==> config.mk <==
export PLATFORM = asap7
export DESIGN_NAME = instruction_fetch_stage
export DESIGN_NICKNAME = d
export VERILOG_FILES = /design/src/rtl/fetch_pkg.sv /design/src/rtl/instruction_fetch_stage_if_id_register.sv /design/src/rtl/instruction_fetch_stage.sv
export SDC_FILE = /design/constraint.sdc
export NUM_CORES = 1
export LEC_CHECK = 0
export ABC_AREA = 1
export ABC_CLOCK_PERIOD_IN_PS = 291
export BUFFER_PORTS_ARGS = -buffer_cell BUFx2_ASAP7_75t_R
export CORE_MARGIN = 1.5
export CORE_UTILIZATION = 55
export CORNER = TC
export CTS_BUF_LIST = BUFx4_ASAP7_75t_R BUFx8_ASAP7_75t_R BUFx16f_ASAP7_75t_R
export CTS_CLUSTER_SIZE = 24
export DETAILED_ROUTE_END_ITERATION = 10
export PLACE_DENSITY_LB_ADDON = 0.15
export SLEW_MARGIN = 0
export SYNTH_ARGS = -nofsm -noshare
export SYNTH_HDL_FRONTEND = slang
export SYNTH_SLANG_ARGS = --single-unit
==> constraint.sdc <==
# times in ps, capacitances in fF
create_clock -name clk -period 291 [get_ports clk]
set_input_delay 29.1 -clock clk [delete_from_list [all_inputs] [get_ports clk]]
set_output_delay 29.1 -clock clk [all_outputs]
set_load 1 [all_outputs]
==> src/rtl/fetch_pkg.sv <==
// rtl/fetch_pkg.sv - shared widths, constants and IF/ID record for the fetch stage
package fetch_pkg;

    localparam int XLEN   = 64;
    localparam int INST_W = 32;

    localparam logic [INST_W-1:0] NOP_INST = 32'h0000_0013;
    localparam logic [XLEN-1:0]   PC_STEP  = 64'd4;

    typedef struct packed {
        logic [XLEN-1:0]   pc;
        logic [INST_W-1:0] instruction;
        logic              valid;
    } if_id_t;

    // A bubble carries no pc so downstream debug never sees a stale address.
    function automatic if_id_t if_id_bubble(input logic [INST_W-1:0] nop);
        if_id_t b;
        b.pc          = '0;
        b.instruction = nop;
        b.valid       = 1'b0;
        return b;
    endfunction

endpackage

==> src/rtl/instruction_fetch_stage_if_id_register.sv <==
// rtl/instruction_fetch_stage_if_id_register.sv - IF/ID holding register with hold and bubble controls
module if_id_register
    import fetch_pkg::*;
#(
    parameter logic [INST_W-1:0] NOP_INST = fetch_pkg::NOP_INST
) (
    input  logic   clk,
    input  logic   reset,
    input  logic   hold,
    input  logic   bubble,
    input  if_id_t d,
    output if_id_t q
);

    // bubble wins over hold: a flush during a stall must still kill the slot
    always_ff @(posedge clk or negedge reset) begin
        if (!reset) begin
            q <= if_id_bubble(NOP_INST);
        end else if (bubble) begin
            q <= if_id_bubble(NOP_INST);
        end else if (!hold) begin
            q <= d;
        end
    end

endmodule

==> src/rtl/instruction_fetch_stage.sv <==
// rtl/instruction_fetch_stage.sv - PC owner and IF/ID capture; optional FETCH_PERF_CNT_EN counters
module instruction_fetch_stage
    import fetch_pkg::*;
#(
    parameter logic [XLEN-1:0]   RESET_PC = 64'h0,
    parameter logic [XLEN-1:0]   PC_STEP  = fetch_pkg::PC_STEP,
    parameter logic [INST_W-1:0] NOP_INST = fetch_pkg::NOP_INST
) (
    input  logic              clk,
    input  logic              reset,
    input  logic              stall,
    input  logic              flush,
    input  logic              branch_taken,
    input  logic [XLEN-1:0]   branch_target,
    input  logic [INST_W-1:0] Instruction,
    output logic [XLEN-1:0]   Inst_Address,
    output logic [XLEN-1:0]   if_id_pc,
    output logic [INST_W-1:0] if_id_instruction,
    output logic              if_id_valid
`ifdef FETCH_PERF_CNT_EN
    ,
    output logic [31:0]       fetch_count,
    output logic [31:0]       stall_count
`endif
);

    logic [XLEN-1:0] pc;
    logic [XLEN-1:0] pc_next;
    logic            ifid_hold;
    logic            ifid_bubble;
    logic            fetch_fire;
    if_id_t          ifid_d;
    if_id_t          ifid_q;

    assign Inst_Address = pc;

    always_comb begin
        pc_next     = pc;
        ifid_hold   = 1'b0;
        ifid_bubble = 1'b0;
        fetch_fire  = 1'b0;
        if (branch_taken) begin
            // targets are word aligned; low bits from EX are discarded
            pc_next     = branch_target & ~64'd3;
            ifid_bubble = 1'b1;
        end else if (flush) begin
            ifid_bubble = 1'b1;
            if (!stall) begin
                pc_next = pc + PC_STEP;
            end
        end else if (stall) begin
            ifid_hold = 1'b1;
        end else begin
            pc_next    = pc + PC_STEP;
            fetch_fire = 1'b1;
        end
    end

    always_ff @(posedge clk or negedge reset) begin
        if (!reset) begin
            pc <= RESET_PC;
        end else begin
            pc <= pc_next;
        end
    end

    always_comb begin
        ifid_d.pc          = pc;
        ifid_d.instruction = Instruction;
        ifid_d.valid       = 1'b1;
    end

    if_id_register #(
        .NOP_INST(NOP_INST)
    ) u_if_id_register (
        .clk    (clk),
        .reset  (reset),
        .hold   (ifid_hold),
        .bubble (ifid_bubble),
        .d      (ifid_d),
        .q      (ifid_q)
    );

    assign if_id_pc          = ifid_q.pc;
    assign if_id_instruction = ifid_q.instruction;
    assign if_id_valid       = ifid_q.valid;

`ifdef FETCH_PERF_CNT_EN
    // a redirect during stall is not a stalled cycle: the pc moved
    always_ff @(posedge clk or negedge reset) begin
        if (!reset) begin
            fetch_count <= '0;
            stall_count <= '0;
        end else begin
            if (fetch_fire) begin
                fetch_count <= fetch_count + 32'd1;
            end
            if (stall && !branch_taken) begin
                stall_count <= stall_count + 32'd1;
            end
        end
    end
`else
    logic unused_fire;
    assign unused_fire = fetch_fire;
`endif

endmodule

[Yosys cells after proc, flatten, opt, wreduce, memory -nomap -nowiden]
Index checks and enable logic that the tools add are counted.
Storage, ports and cells
  register bits: 161
  logic and storage cells: 16
  bits of input ports: 101
  output and inout bits: 161
Operators by class
  add/sub/neg operators: 1
  equality and inequality tests: 2
  muxes and demuxes: 9
Operators by type and width (count)
  two-way mux 97 bit: 2
  two-way mux 64 bit: 2
  adder 64 x 3 -> 64 bit, second input constant: 1
  two-way mux 1 bit: 5
  != test 2 x 1 -> 1 bit, second input constant: 1
  != test 2 bit, second input constant: 1

[Logic depth before layout (Yosys ltp)]
Gate-level depths: netlist of the first run.
  depth after elaboration: 5
  mapped depth: 8

[By module]
Synthesis of the first run repeated with hierarchy kept, for this count alone.
Unflattened totals
  cell total of the unflattened synthesis: 1153
  area, all modules: 152.405 um^2
Modules (own cells, without submodules)
  instruction_fetch_stage: area each 77.945 um^2, times used 1, cells each 636
  if_id_register: area each 74.460 um^2, times used 1, cells each 517

[Worst setup path after synthesis of the first run]
OpenSTA, ideal clock, no wires.
  kind: register -> register
  from: register pc[5], in the netlist Inst_Address[5]
  to: register pc[32], in the netlist Inst_Address[32]
  buffers on the path: 0
  period minus slack after synthesis: 270.4 ps
  setup time: 18.8 ps
  path slack: 20.6 ps
  stages on the path, launching flop included: 8
  arrival: 251.6 ps
  cell sequence: DFFASRHQNx1 -> NOR2x2 -> NAND2x2 -> NOR2x2 -> NAND2x2 -> NOR2x2 -> XOR2x2 -> AO21x2
Between the ends
  longest elaborated chain between the ends: 3
RTL lines
  start, declared: RTL line instruction_fetch_stage.sv:27  | logic [XLEN-1:0] pc;
  start signal, assigned: RTL line instruction_fetch_stage.sv:63  | pc <= pc_next;
  adder 64 x 3 -> 64 bit: RTL line instruction_fetch_stage.sv:49, instruction_fetch_stage.sv:54
  two-way mux 64 bit: RTL line instruction_fetch_stage.sv:48, instruction_fetch_stage.sv:51
  two-way mux 64 bit: RTL line instruction_fetch_stage.sv:42  | if (branch_taken) begin
No other way between the ends. The select of a mux whose other input is x is not followed.
A chain may end at the register's enable or synchronous reset.

[Worst setup path after layout of the first run]
  from: register pc[3], in the netlist Inst_Address[3]
  to: register pc[55], in the netlist Inst_Address[55]
Same word-level chain as after synthesis.

==> run_results.csv, run 1 <==
group,metric,value,unit
run_status,status,"finished, violations left",
run_status,violations,"setup timing",
synth,synth_top_area_cell,"DFFASRHQNx1",
synth,yosys_warnings,1,
detailed_routing,routed_wirelength,4103,microns
floorplan,die-height,18.48,microns
setup_path,crit_type,"flop to flop",
synth,synth_comb_area_leader,"compound AO/OA/AOI/OAI gates",
synth,synth-seq-area-share,0.4515,
setup_path,path_buf_inv,1,
synth,synthArstFlopShare,1.000,
detailed_routing,wl_per_cell,2.189,microns
worst_hold_path,worstHoldPathType,"input pin to asynchronous set/reset pin",
setup_path,critPathMaxStageDelay,70,ps
clocking,cts_tree,"done",
detailed_routing,firstDrtPassIters,6,
detailed_routing,dr_wl_m3,2120,microns
sta,fin_crit,297.5,ps
final_layout,drive_gt1_frac,0.4444,
detailed_routing,detailroute.via_count,12770,
setup_path,arrival,383,ps
setup_path,crit_cells,7,
synth,synth_area_leaders,"DFFASRHQNx1 (45%), NOR2x1 (8.4%), AO32x1 (8.1%)",
detailed_routing,drt_iter0_markers,346,
floorplan,fp-row-count,56,
synth,synth-simple-area-share,0.2081,
clocking,cts.clk_slew.worst_paths,17,ps
setup_path,required,377,ps
detailed_routing,wl_m2,1242,microns
detailed_routing,drc,0,
synth,netlist_area,131.8,sq um
setup_path,start_kind,"flop",
final_layout,seqCellArea,59.52,sq um
setup_path,cp_max_fo,6,
setup_path,r2r-end,"Inst_Address[55]",
job,maxCapViolCount,0,
floorplan,die_area,341.5,sq um
final_layout,nNetsFinal,1850,
setup_path,worstReg2RegStart,"Inst_Address[3]",
floorplan,fp.dieW,18.48,microns
sta,report.final.setup_viol,3,
clocking,clock_latency,109,ps
synth,synthAdderAreaFrac,0,
setup_path,reg2reg_depth,7,
power,p_total,1685,uW
setup_path,cp-end-kind,"flop",
clocking,cts_sinks,157,
setup_path,cp_common_cell,"NOR2x2",
detailed_routing,route.antenna.remaining_nets,0,
final_layout,multiInputGateArea,60.84,sq um
synth,synthFlopType,"DFFASRHQNx1",
synth,synthXorXnorAreaFrac,0.01737,
synth,synth-seq-cells,157,
global_routing,grt_max_degree,96,
placement,dp_hpwl,2565,microns
clocking,root_buffer,"BUFx4",
final_layout,fill_cells,1012,
clocking,h-tree-depth,4,
power,leakage,0.1407,uW
synth,synth_top_area_share,0.4515,
sta,fin_crit_sh,1.022,
detailed_routing,avgViaCountPerCell,6.813,
floorplan,start_util,0.5644,
sta,skew,8.713,ps
global_routing,grt_pass1_vias,11350,
sta,finalMaxSlewViolations,0,
sta,setup_ws,-6.540,ps
sta,finalHoldViolCount,0,
setup_path,regToRegSetupSlack,-7,ps
synth,avgSynthCellArea,0.1374,sq um
clocking,cts_made_buffers,17,
power,cellPowerDensity,8621,mW/mm^2
sta,max_slew_margin,0.2633,
setup_path,path_cells,"NOR2x2 -> NAND2x2 -> NOR2x2 -> NAND3x1 -> NOR2x1 -> OAI21x1 -> BUFx2",
synth,netlist_instances,959,
placement,place.gp.congestion,0.5889,
global_routing,grt_overflow_total,0,
sta,max_freq,3361,MHz
floorplan,io_pins,262,
synth,synth-compound-area-share,0.2340,
setup_path,startpoint,"Inst_Address[3]",
global_routing,grt_util_all_layers,0.1305,
setup_path,endpoint,"Inst_Address[55]",
final_layout,n_antenna_cell,0,
global_routing,grt_pass1_wl,5818,microns
synth,ys_types,30,
sta,rsz0062_at_grt,"true",
setup_path,crit_family,"simple AND/OR/NAND/NOR gates",
floorplan,core,233.5,sq um
sta,whs,4.937,ps
power,vdd_drop_max,0.007338,V
sta,tightest_slew,235.8,ps
setup_path,slowest_stage,"DFFASRHQNx1",
placement,portBuffers,255,
final_layout,syn_to_final_growth,48.25,%
detailed_routing,route.m4.wl,551,microns
clocking,cts_buffer_depth,2,
[layer usage]
| metal | track usage | part of all wire |
|---|---|---|
| M5 | 0.03665 | 0.046 |
| M4 | 0.03673 | 0.13 |
| M3 | 0.2753 | 0.52 |
| M7 | 0 | 0 |
| M6 | 0 | 0 |
| M2 | 0.2882 | 0.30 |
[worst reg2reg max path, stage delays in order (launching register included)]
cell	delay, ps
DFFASRHQNx1	70
NOR2x2	28
NAND2x2	32
NOR2x2	32
NAND3x1	51
NOR2x1	28
OAI21x1	16
BUFx2	20
[sequential cells by signal (all words and copies together) (netlist names)]
name	count
Inst_Address	62
u_if_id_register.q	95
[worst min-delay path by stage]
stage	slack [ps]	endpoint	cells past startpoint
3_3_place_gp	51	u_if_id_register.q[1]	3
2_1_floorplan	2	u_if_id_register.q[1]	0
5_1_grt	3	u_if_id_register.q[23]	5
4_1_cts	-38	Inst_Address[48]	3
6_report	5	u_if_id_register.q[18]	5
3_5_place_dp	52	u_if_id_register.q[2]	3
[cell type report]
cell class              instances  share of cell area
clock buffers                  19             0.02783
clock inverters                13             0.01007
inverters                     180             0.04059
multi-input cells             569              0.3114
flip-flops and latches        157              0.3046
well taps                     112             0.01671
tie cells                     161             0.03604
repair buffers                663              0.2528
[layout by cell type (no fill, tap or decap), drive strengths merged]
master and instances:
BUF 682, INV 190, DFFASRHQN 157, TIEHI 157, NOR2 135, NAND2 101, AO32 91, OAI21 52
AND2 43, AO21 39, AOI22 31, AO22 27, XOR2 14, AOI21 10, OA21 6, AND3 5
AO221 5, NOR3 4, TIELO 4, NAND3 4, CKINVDC 3, AND4 1, OAI22 1
[timing repair]
action,4_1_cts,5_1_grt
pin swaps,2,8
cloned,0,0
setup endpoints to repair,2,21
gates resized for setup,0,5
setup buffers,4,15
hold buffers,302,59
hold endpoints to repair,145,57
[per-stage QoR]
stage / instance area (sq um) / util / instances / worst slack [ps] / TNS (ps)
final: 195.4 / 0.8368 / 1874 / -6.540 / -10.58
after global routing: 195.4 / 0.8368 / 1874 / -9.766 / -70.32
after CTS: 189.4 / 0.8113 / 1800 / 1.047 / 0
after detailed placement: 159.7 / 0.6838 / 1462 / -1.052 / -1.052
after global placement: 159.7 / 0.6838 / 1462 / 4.916 / 0
after floorplan: 138.8 / - / 1118 / 20.60 / 0
[Yosys cell counts (4+ instances only)]
master	number
AND3x1	5
XOR2x2	11
INVx1	177
NOR2x2	9
OA21x2	6
NOR2x1	126
AOI22x1	31
NAND2x1	95
NAND2x2	6
AO221x1	5
AOI21x1	10
AO22x1	27
AND2x2	42
OAI21x1	52
DFFASRHQNx1	157
NOR3x1	4
AO32x1	91
AO21x1	37
BUFx2	50
[kinds of logic after synthesis]
family                    count (synthesis)
and+or+nand+nor                         293
AOI/OAI and AO/OA                       262
buffers and inverters                   231
DFF                                     157
xor gates and xnor gates                 14
other                                     2
[report_power, final]
group / leakage (uW) / switching, uW / internal, uW / total, uW
clock network: 0.0102 / 320 / 429 / 749
logic: 0.106 / 220 / 200 / 419
registers: 0.0247 / 38.9 / 477 / 516
No activity file was read; power rests on OpenSTA's default activity.
==> inputs of run 2 (changes only) <==
--- a/config.mk
+++ b/config.mk
@@ -8,8 +8,9 @@
 export ABC_AREA = 1
 export ABC_CLOCK_PERIOD_IN_PS = 291
 export BUFFER_PORTS_ARGS = -buffer_cell BUFx2_ASAP7_75t_R
+export CORE_ASPECT_RATIO = 1.1
 export CORE_MARGIN = 1.5
-export CORE_UTILIZATION = 55
+export CORE_UTILIZATION = 56
 export CORNER = TC
 export CTS_BUF_LIST = BUFx4_ASAP7_75t_R BUFx8_ASAP7_75t_R BUFx16f_ASAP7_75t_R
 export CTS_CLUSTER_SIZE = 24
@@ -18,4 +19,6 @@
 export SLEW_MARGIN = 0
 export SYNTH_ARGS = -nofsm -noshare
 export SYNTH_HDL_FRONTEND = slang
+export SYNTH_HIERARCHICAL = 1
+export SYNTH_MINIMUM_KEEP_SIZE = 0
 export SYNTH_SLANG_ARGS = --single-unit
==> run 2 against run 1 <==
Effect of this change:
- the flow still finishes with violations (setup timing)
- utilization shrank 2.3 points
- combinational power grew 17%
- via count grew 5.0%
- flip-flop and latch count grew 2
- hold slack lost 4.7 ps
- largest power group unchanged
==> run_results.csv, run 2 <==
group,metric,value,unit
clocking,root_buffer,"BUFx4",
placement,preCtsSetupSlack,-0.02703,ps
synth,synth_top_area_share,0.3955,
floorplan,io_pins,262,
synth,ys_types,28,
global_routing,grt_overflow_total,0,
global_routing,grt_max_degree,49,
floorplan,start_util,0.5702,
setup_path,start_kind,"flop",
run_status,status,"finished, violations left",
clocking,h-tree-depth,4,
clocking,cts.clk_slew.worst_paths,15,ps
detailed_routing,detailroute.via_count,13410,
floorplan,die_area,380.2,sq um
clocking,cts_made_buffers,17,
final_layout,design_area,217.5,sq um
clocking,cts_tree,"done",
final_layout,drive_gt1_frac,0.4008,
synth,synthArstFlopShare,1.000,
detailed_routing,drt_iter0_markers,257,
setup_path,worstReg2RegStart,"Inst_Address[4]",
global_routing,grt_pass1_wl,6476,microns
setup_path,crit_family,"simple AND/OR/NAND/NOR gates",
detailed_routing,drc,0,
synth,synth_area_leaders,"DFFASRHQNx1 (40%), NAND2x1 (17%), NOR2x1 (7.6%)",
setup_path,cp-end-kind,"flop",
setup_path,crit_type,"flop to flop",
global_routing,grt_pass1_vias,12800,
clocking,cts_sinks,159,
final_layout,regMostFlops,"u_if_id_register/q",
synth,avgSynthCellArea,0.1322,sq um
placement,place.gp.congestion,0.5853,
placement,portBuffers,257,
setup_path,critPathMaxStageDelay,66,ps
detailed_routing,route.antenna.remaining_nets,0,
final_layout,nNetsFinal,2059,
sta,fin_crit_sh,1.005,
sta,tightest_slew,211.2,ps
setup_path,cp_common_cell,"NOR2x1",
sta,setup_ws,-1.530,ps
detailed_routing,routed_wirelength,4276,microns
final_layout,fin_util,0.8136,
power,cellPowerDensity,8215,mW/mm^2
setup_path,regToRegSetupSlack,-2,ps
synth,netlist_area,152.4,sq um
detailed_routing,wl_per_cell,2.039,microns
detailed_routing,route.m4.wl,484,microns
synth,yosysMostFrequentCell,"NAND2x1",
setup_path,reg2reg_depth,7,
setup_path,required,377,ps
synth,synthFlopType,"DFFASRHQNx1",
job,maxCapViolCount,0,
setup_path,arrival,378,ps
global_routing,grt_util_all_layers,0.1329,
worst_hold_path,min_path_cells,5,
setup_path,cp_max_fo,5,
floorplan,core,267.3,sq um
detailed_routing,firstDrtPassIters,6,
placement,dp_hpwl,2894,microns
final_layout,n_antenna_cell,0,
setup_path,slowest_stage,"DFFASRHQNx1",
detailed_routing,avgViaCountPerCell,6.393,
final_layout,syn_to_final_growth,42.69,%
setup_path,path_cells,"NOR2x1 -> NAND2x2 -> NOR2x2 -> NAND2x1 -> NOR2x1 -> XOR2x2 -> AO21x1",
run_status,violations,"setup timing",
floorplan,fp-row-count,63,
final_layout,layout_common_cells,"BUFx2 (613), NAND2x1 (289), INVx1 (163)",
sta,report.final.setup_viol,3,
power,leakage,0.1569,uW
floorplan,fp.dieW,18.73,microns
clocking,clock_latency,109,ps
detailed_routing,wl_m2,1324,microns
setup_path,path_buf_inv,0,
sta,skew,8.124,ps
final_layout,largest_reg_flops,97,
detailed_routing,dr_wl_m3,2255,microns
sta,setup_tns,-2.897,ps
synth,synth-seq-cells,159,
synth,yosys_warnings,33,
worst_hold_path,hold_end,"Inst_Address[63]",
synth,synth_top_area_cell,"DFFASRHQNx1",
synth,synthTopCellsByCount,"NAND2x1 (292), INVx1 (163), DFFASRHQNx1 (159)",
sta,finalMaxSlewViolations,0,
sta,rsz0062_at_grt,"true",
final_layout,final_common_cell,"BUFx2",
placement,placed_area,182.5,sq um
sta,max_freq,3418,MHz
clocking,cts_buffer_depth,2,
worst_hold_path,worstHoldStart,"branch_taken",
floorplan,die-height,20.30,microns
setup_path,r2r-end,"Inst_Address[28]",
sta,max_slew_margin,0.3399,
sta,finalHoldViolCount,0,
synth,synth-seq-area-share,0.3955,
worst_hold_path,worstHoldPathType,"input pin to flop",
synth,netlist_instances,1153,
sta,fin_crit,292.5,ps
power,vdd_drop_max,0.006354,V
-- run 2: cell type report --
| cell class | count | area [sq um] |
|---|---|---|
| clock buffer | 22 | 6.036 |
| clock inverter | 10 | 1.152 |
| fill | 1234 | 49.83 |
| inverter | 168 | 7.450 |
| multi-input combinational | 770 | 80.09 |
| sequential | 159 | 60.27 |
| tap | 126 | 3.674 |
| tie | 164 | 7.173 |
| timing repair buffer | 678 | 51.61 |
-- run 2: logic make-up (layout without fill, tap and decap cells) --
family                    after synthesis  count (layout)  share of synthesized area
and+or+nand+nor                       532             532                     0.3345
AOI/OAI and AO/OA                     221             221                     0.1719
buffers and inverters                 221             878                    0.07931
DFF                                   159             159                     0.3955
xor gates and xnor gates               17              17                    0.01789
other                                   3             164                  0.0008610
-- run 2: through the flow --
step	hold WS (ps)	total power [uW]	cells
2_1_floorplan	2.432	801.1	1314
3_3_place_gp	53.97	925.2	1690
3_5_place_dp	54.15	928.6	1690
4_1_cts	-10.03	1766	2068
5_1_grt	1.937	1832	2097
6_report	0.1976	1786	2097
-- run 2: layer usage --
layer  track usage  vias up  share of wire
M2          0.2743     7172           0.31
M7       0.0002971        -              0
M4         0.03273      207           0.11
M6               0        0              0
M1               -     5036              -
M5         0.03971        0          0.050
M3          0.2964      992           0.53
-- run 2: worst reg2reg max path, stage by stage (launching register included) --
cell and delay [ps]:
DFFASRHQNx1 66, NOR2x1 34, NAND2x2 33, NOR2x2 26
NAND2x1 18, NOR2x1 32, XOR2x2 43, AO21x1 18
-- run 2: timing repair --
action,CTS,global route
pin swaps,1,6
gates cloned,0,0
setup endpoints to repair,5,21
setup buffers,1,17
hold endpoints to repair,170,12
hold buffers,345,12
resized for setup,0,3
-- run 2: report_power, final --
part | internal [uW] | switching (uW) | total, uW
sequential | 497 | 37.8 | 535
combinational | 221 | 270 | 491
clock | 460 | 300 | 760
-- run 2: worst max-delay path by stage --
stage	to	start	slack (ps)	depth (start not counted)
after floorplan	Inst_Address[27]	Inst_Address[2]	18	7
after global placement	Inst_Address[28]	Inst_Address[2]	4	7
after detailed placement	Inst_Address[28]	Inst_Address[2]	-0.03	7
after CTS	Inst_Address[60]	Inst_Address[35]	3	9
after global routing	Inst_Address[56]	Inst_Address[3]	-8	8
final	Inst_Address[28]	Inst_Address[4]	-2	7
==> inputs of run 3 (changes only) <==
--- a/config.mk
+++ b/config.mk
@@ -15,6 +15,7 @@
 export CTS_BUF_LIST = BUFx4_ASAP7_75t_R BUFx8_ASAP7_75t_R BUFx16f_ASAP7_75t_R
 export CTS_CLUSTER_SIZE = 24
 export DETAILED_ROUTE_END_ITERATION = 10
+export GPL_TIMING_DRIVEN = 0
 export PLACE_DENSITY_LB_ADDON = 0.15
 export SLEW_MARGIN = 0
 export SYNTH_ARGS = -nofsm -noshare
==> run 3 against run 2 <==
Effect of this change:
- the run still ends with setup timing unresolved
- combinational power rose by 2%
- die area did not move
- first-iteration DRC count rose by 16%
- clock power fell by 5.0%
- sequential share of layout area fell by 0.31 points
- flip-flop and latch count did not move
- critical path depth did not move
- non-clock buffer count rose by 29
- power fell by 1.6%
- utilization rose by 0.92 points
- final area rose by 1.1%
- setup slack got worse by 2.7 ps
==> run_results.csv, run 3 (same netlist as run 2, synthesis figures left out) <==
group,metric,value,unit
power,p_int,1157,uW
sta,setup_ws,-4.208,ps
setup_path,reg2reg_depth,7,
global_routing,grt_pass1_vias,13060,
floorplan,fp-row-count,63,
power,p_sw_frac,0.3417,
sta,max_freq,3387,MHz
placement,portBuffers,257,
sta,skew,9.718,ps
detailed_routing,dr_wl_m3,2311,microns
run_status,status,"finished, violations left",
global_routing,grt_overflow_total,0,
clocking,cts_sinks,159,
power,p_clk_frac,0.411,
sta,whs,3.397,ps
placement,preCtsSetupSlack,-20.39,ps
sta,tightest_slew,131.3,ps
setup_path,cp-end-kind,"flop",
detailed_routing,drt_iter0_markers,299,
final_layout,largest_reg_flops,97,
power,cellPowerDensity,7994,mW/mm^2
detailed_routing,route.m4.wl,500,microns
detailed_routing,detailroute.via_count,13690,
detailed_routing,firstDrtPassIters,6,
final_layout,final_common_cell,"BUFx2",
final_layout,fin_cells,2125,
setup_path,arrival,381,ps
detailed_routing,route.antenna.remaining_nets,0,
run_status,violations,"setup timing",
setup_path,cp_max_fo,6,
detailed_routing,routed_wirelength,4371,microns
floorplan,die-height,20.30,microns
setup_path,start_kind,"flop",
global_routing,grt_pass1_wl,6612,microns
detailed_routing,wl_m2,1336,microns
final_layout,fill_cells,1214,
final_layout,nNetsFinal,2088,
job,maxCapViolCount,0,
clocking,cts.clk_slew.worst_paths,15,ps
detailed_routing,wl_per_cell,2.057,microns
placement,dp_hpwl,3044,microns
setup_path,worstReg2RegStart,"Inst_Address[2]",
setup_path,r2r-end,"Inst_Address[32]",
setup_path,crit_type,"flop to flop",
placement,place.gp.congestion,0.5839,
floorplan,io_pins,262,
clocking,root_buffer,"BUFx4",
placement,dp.cells,1699,
floorplan,fp.dieW,18.73,microns
sta,fin_crit_sh,1.014,
clocking,clock_latency,111,ps
final_layout,design_area,219.9,sq um
sta,report.final.setup_viol,4,
power,vdd_drop_max,0.005402,V
sta,finalMaxSlewViolations,0,
sta,finalHoldViolCount,0,
clocking,cts_made_buffers,17,
setup_path,startpoint,"Inst_Address[2]",
sta,setup_tns,-8.444,ps
power,p_sw,600.7,uW
worst_hold_path,worstHoldPathType,"input pin to asynchronous set/reset pin",
final_layout,layout_common_cells,"BUFx2 (651), NAND2x1 (283), INVx1 (162)",
power,leakage,0.1591,uW
final_layout,regMostFlops,"u_if_id_register/q",
setup_path,required,377,ps
sta,max_slew_margin,0.5898,
detailed_routing,drc,0,
sta,fin_crit,295.2,ps
power,combPwrFrac,0.284,
global_routing,grt_util_all_layers,0.1370,
final_layout,n_antenna_cell,0,
setup_path,regToRegSetupSlack,-4,ps
floorplan,die_area,380.2,sq um
clocking,h-tree-depth,4,
final_layout,drive_gt1_frac,0.4167,
floorplan,core,267.3,sq um
floorplan,start_util,0.5702,
sta,rsz0062_at_grt,"true",
global_routing,grt_max_degree,59,
placement,placed_area,182.8,sq um
power,power_frac_seq,0.305,
clocking,cts_buffer_depth,2,
final_layout,syn_to_final_growth,44.30,%
detailed_routing,avgViaCountPerCell,6.440,
clocking,cts_tree,"done",
run 3: cell types whose count changed in the layout (fill, tap and decap cells not counted), sizes merged:
cell / previous run / this run
INV: 177 / 178
BUF: 700 / 728
CKINVDC: 1 / 0
run 3: area by class of cell:
class,instances,area (sq um),area share
Multi-Input combinational cell,770,81.09,0.3687
Clock inverter,10,0.7873,0.003580
Timing Repair Buffer,654,49.11,0.2233
Sequential cell,159,60.27,0.2741
Inverter,168,7.450,0.03388
Buffer,53,4.651,0.02115
Tap cell,126,3.674,0.01671
Tie cell,164,7.173,0.03262
Clock buffer,21,5.715,0.02599
run 3: through the flow:
step / total power, uW / utilization
after detailed placement: 928.5 / 0.6838
after global placement: 921.4 / 0.6804
after CTS: 1738 / 0.8085
after global routing: 1809 / 0.8228
final: 1758 / 0.8228
after floorplan: 801.1 / -
run 3: what timing repair did:
item                                   CTS  global route
endpoints found under the hold margin  156            20
hold buffers                           349            13
pin swaps                                3            15
setup endpoints to repair               19            32
gates cloned                             0             0
setup buffers                           12            21
run 3: worst max-delay path, stage by stage (launching register included):
cell and delay (ps):
DFFASRHQNx1 70, NOR2x2 31, NAND2x2 32, NOR2x1 28, NAND2x2 26, NOR2x2 24, XOR2x2 37, AO21x1 17
run 3: power groups by stage:
stage               combinational (uW)  sequential, uW  clock (uW)
floorplan                          257             544           0
global placement                   372             550           0
detailed placement                 379             549           0
CTS                                477             538         724
global route                       523             539         747
finish                             499             537         722
run 3: per-layer routing:
| layer | part of all wire | GRT usage |
|---|---|---|
| M5 | 0.051 | 0.04592 |
| M4 | 0.11 | 0.03087 |
| M3 | 0.53 | 0.3061 |
| M7 | 0 | 0 |
| M2 | 0.31 | 0.2806 |
| M6 | 0 | 0 |
run 3: worst max path at each step:
| stage | end | slack (ps) | depth (start not counted) |
|---|---|---|---|
| 5_1_grt | Inst_Address[32] | -10 | 7 |
| 3_5_place_dp | u_if_id_register/q[72] | -20 | 10 |
| 6_report | Inst_Address[32] | -4 | 7 |
| 4_1_cts | Inst_Address[45] | -1 | 7 |
| 2_1_floorplan | Inst_Address[27] | 18 | 7 |
| 3_3_place_gp | u_if_id_register/q[1] | -150 | 1 |
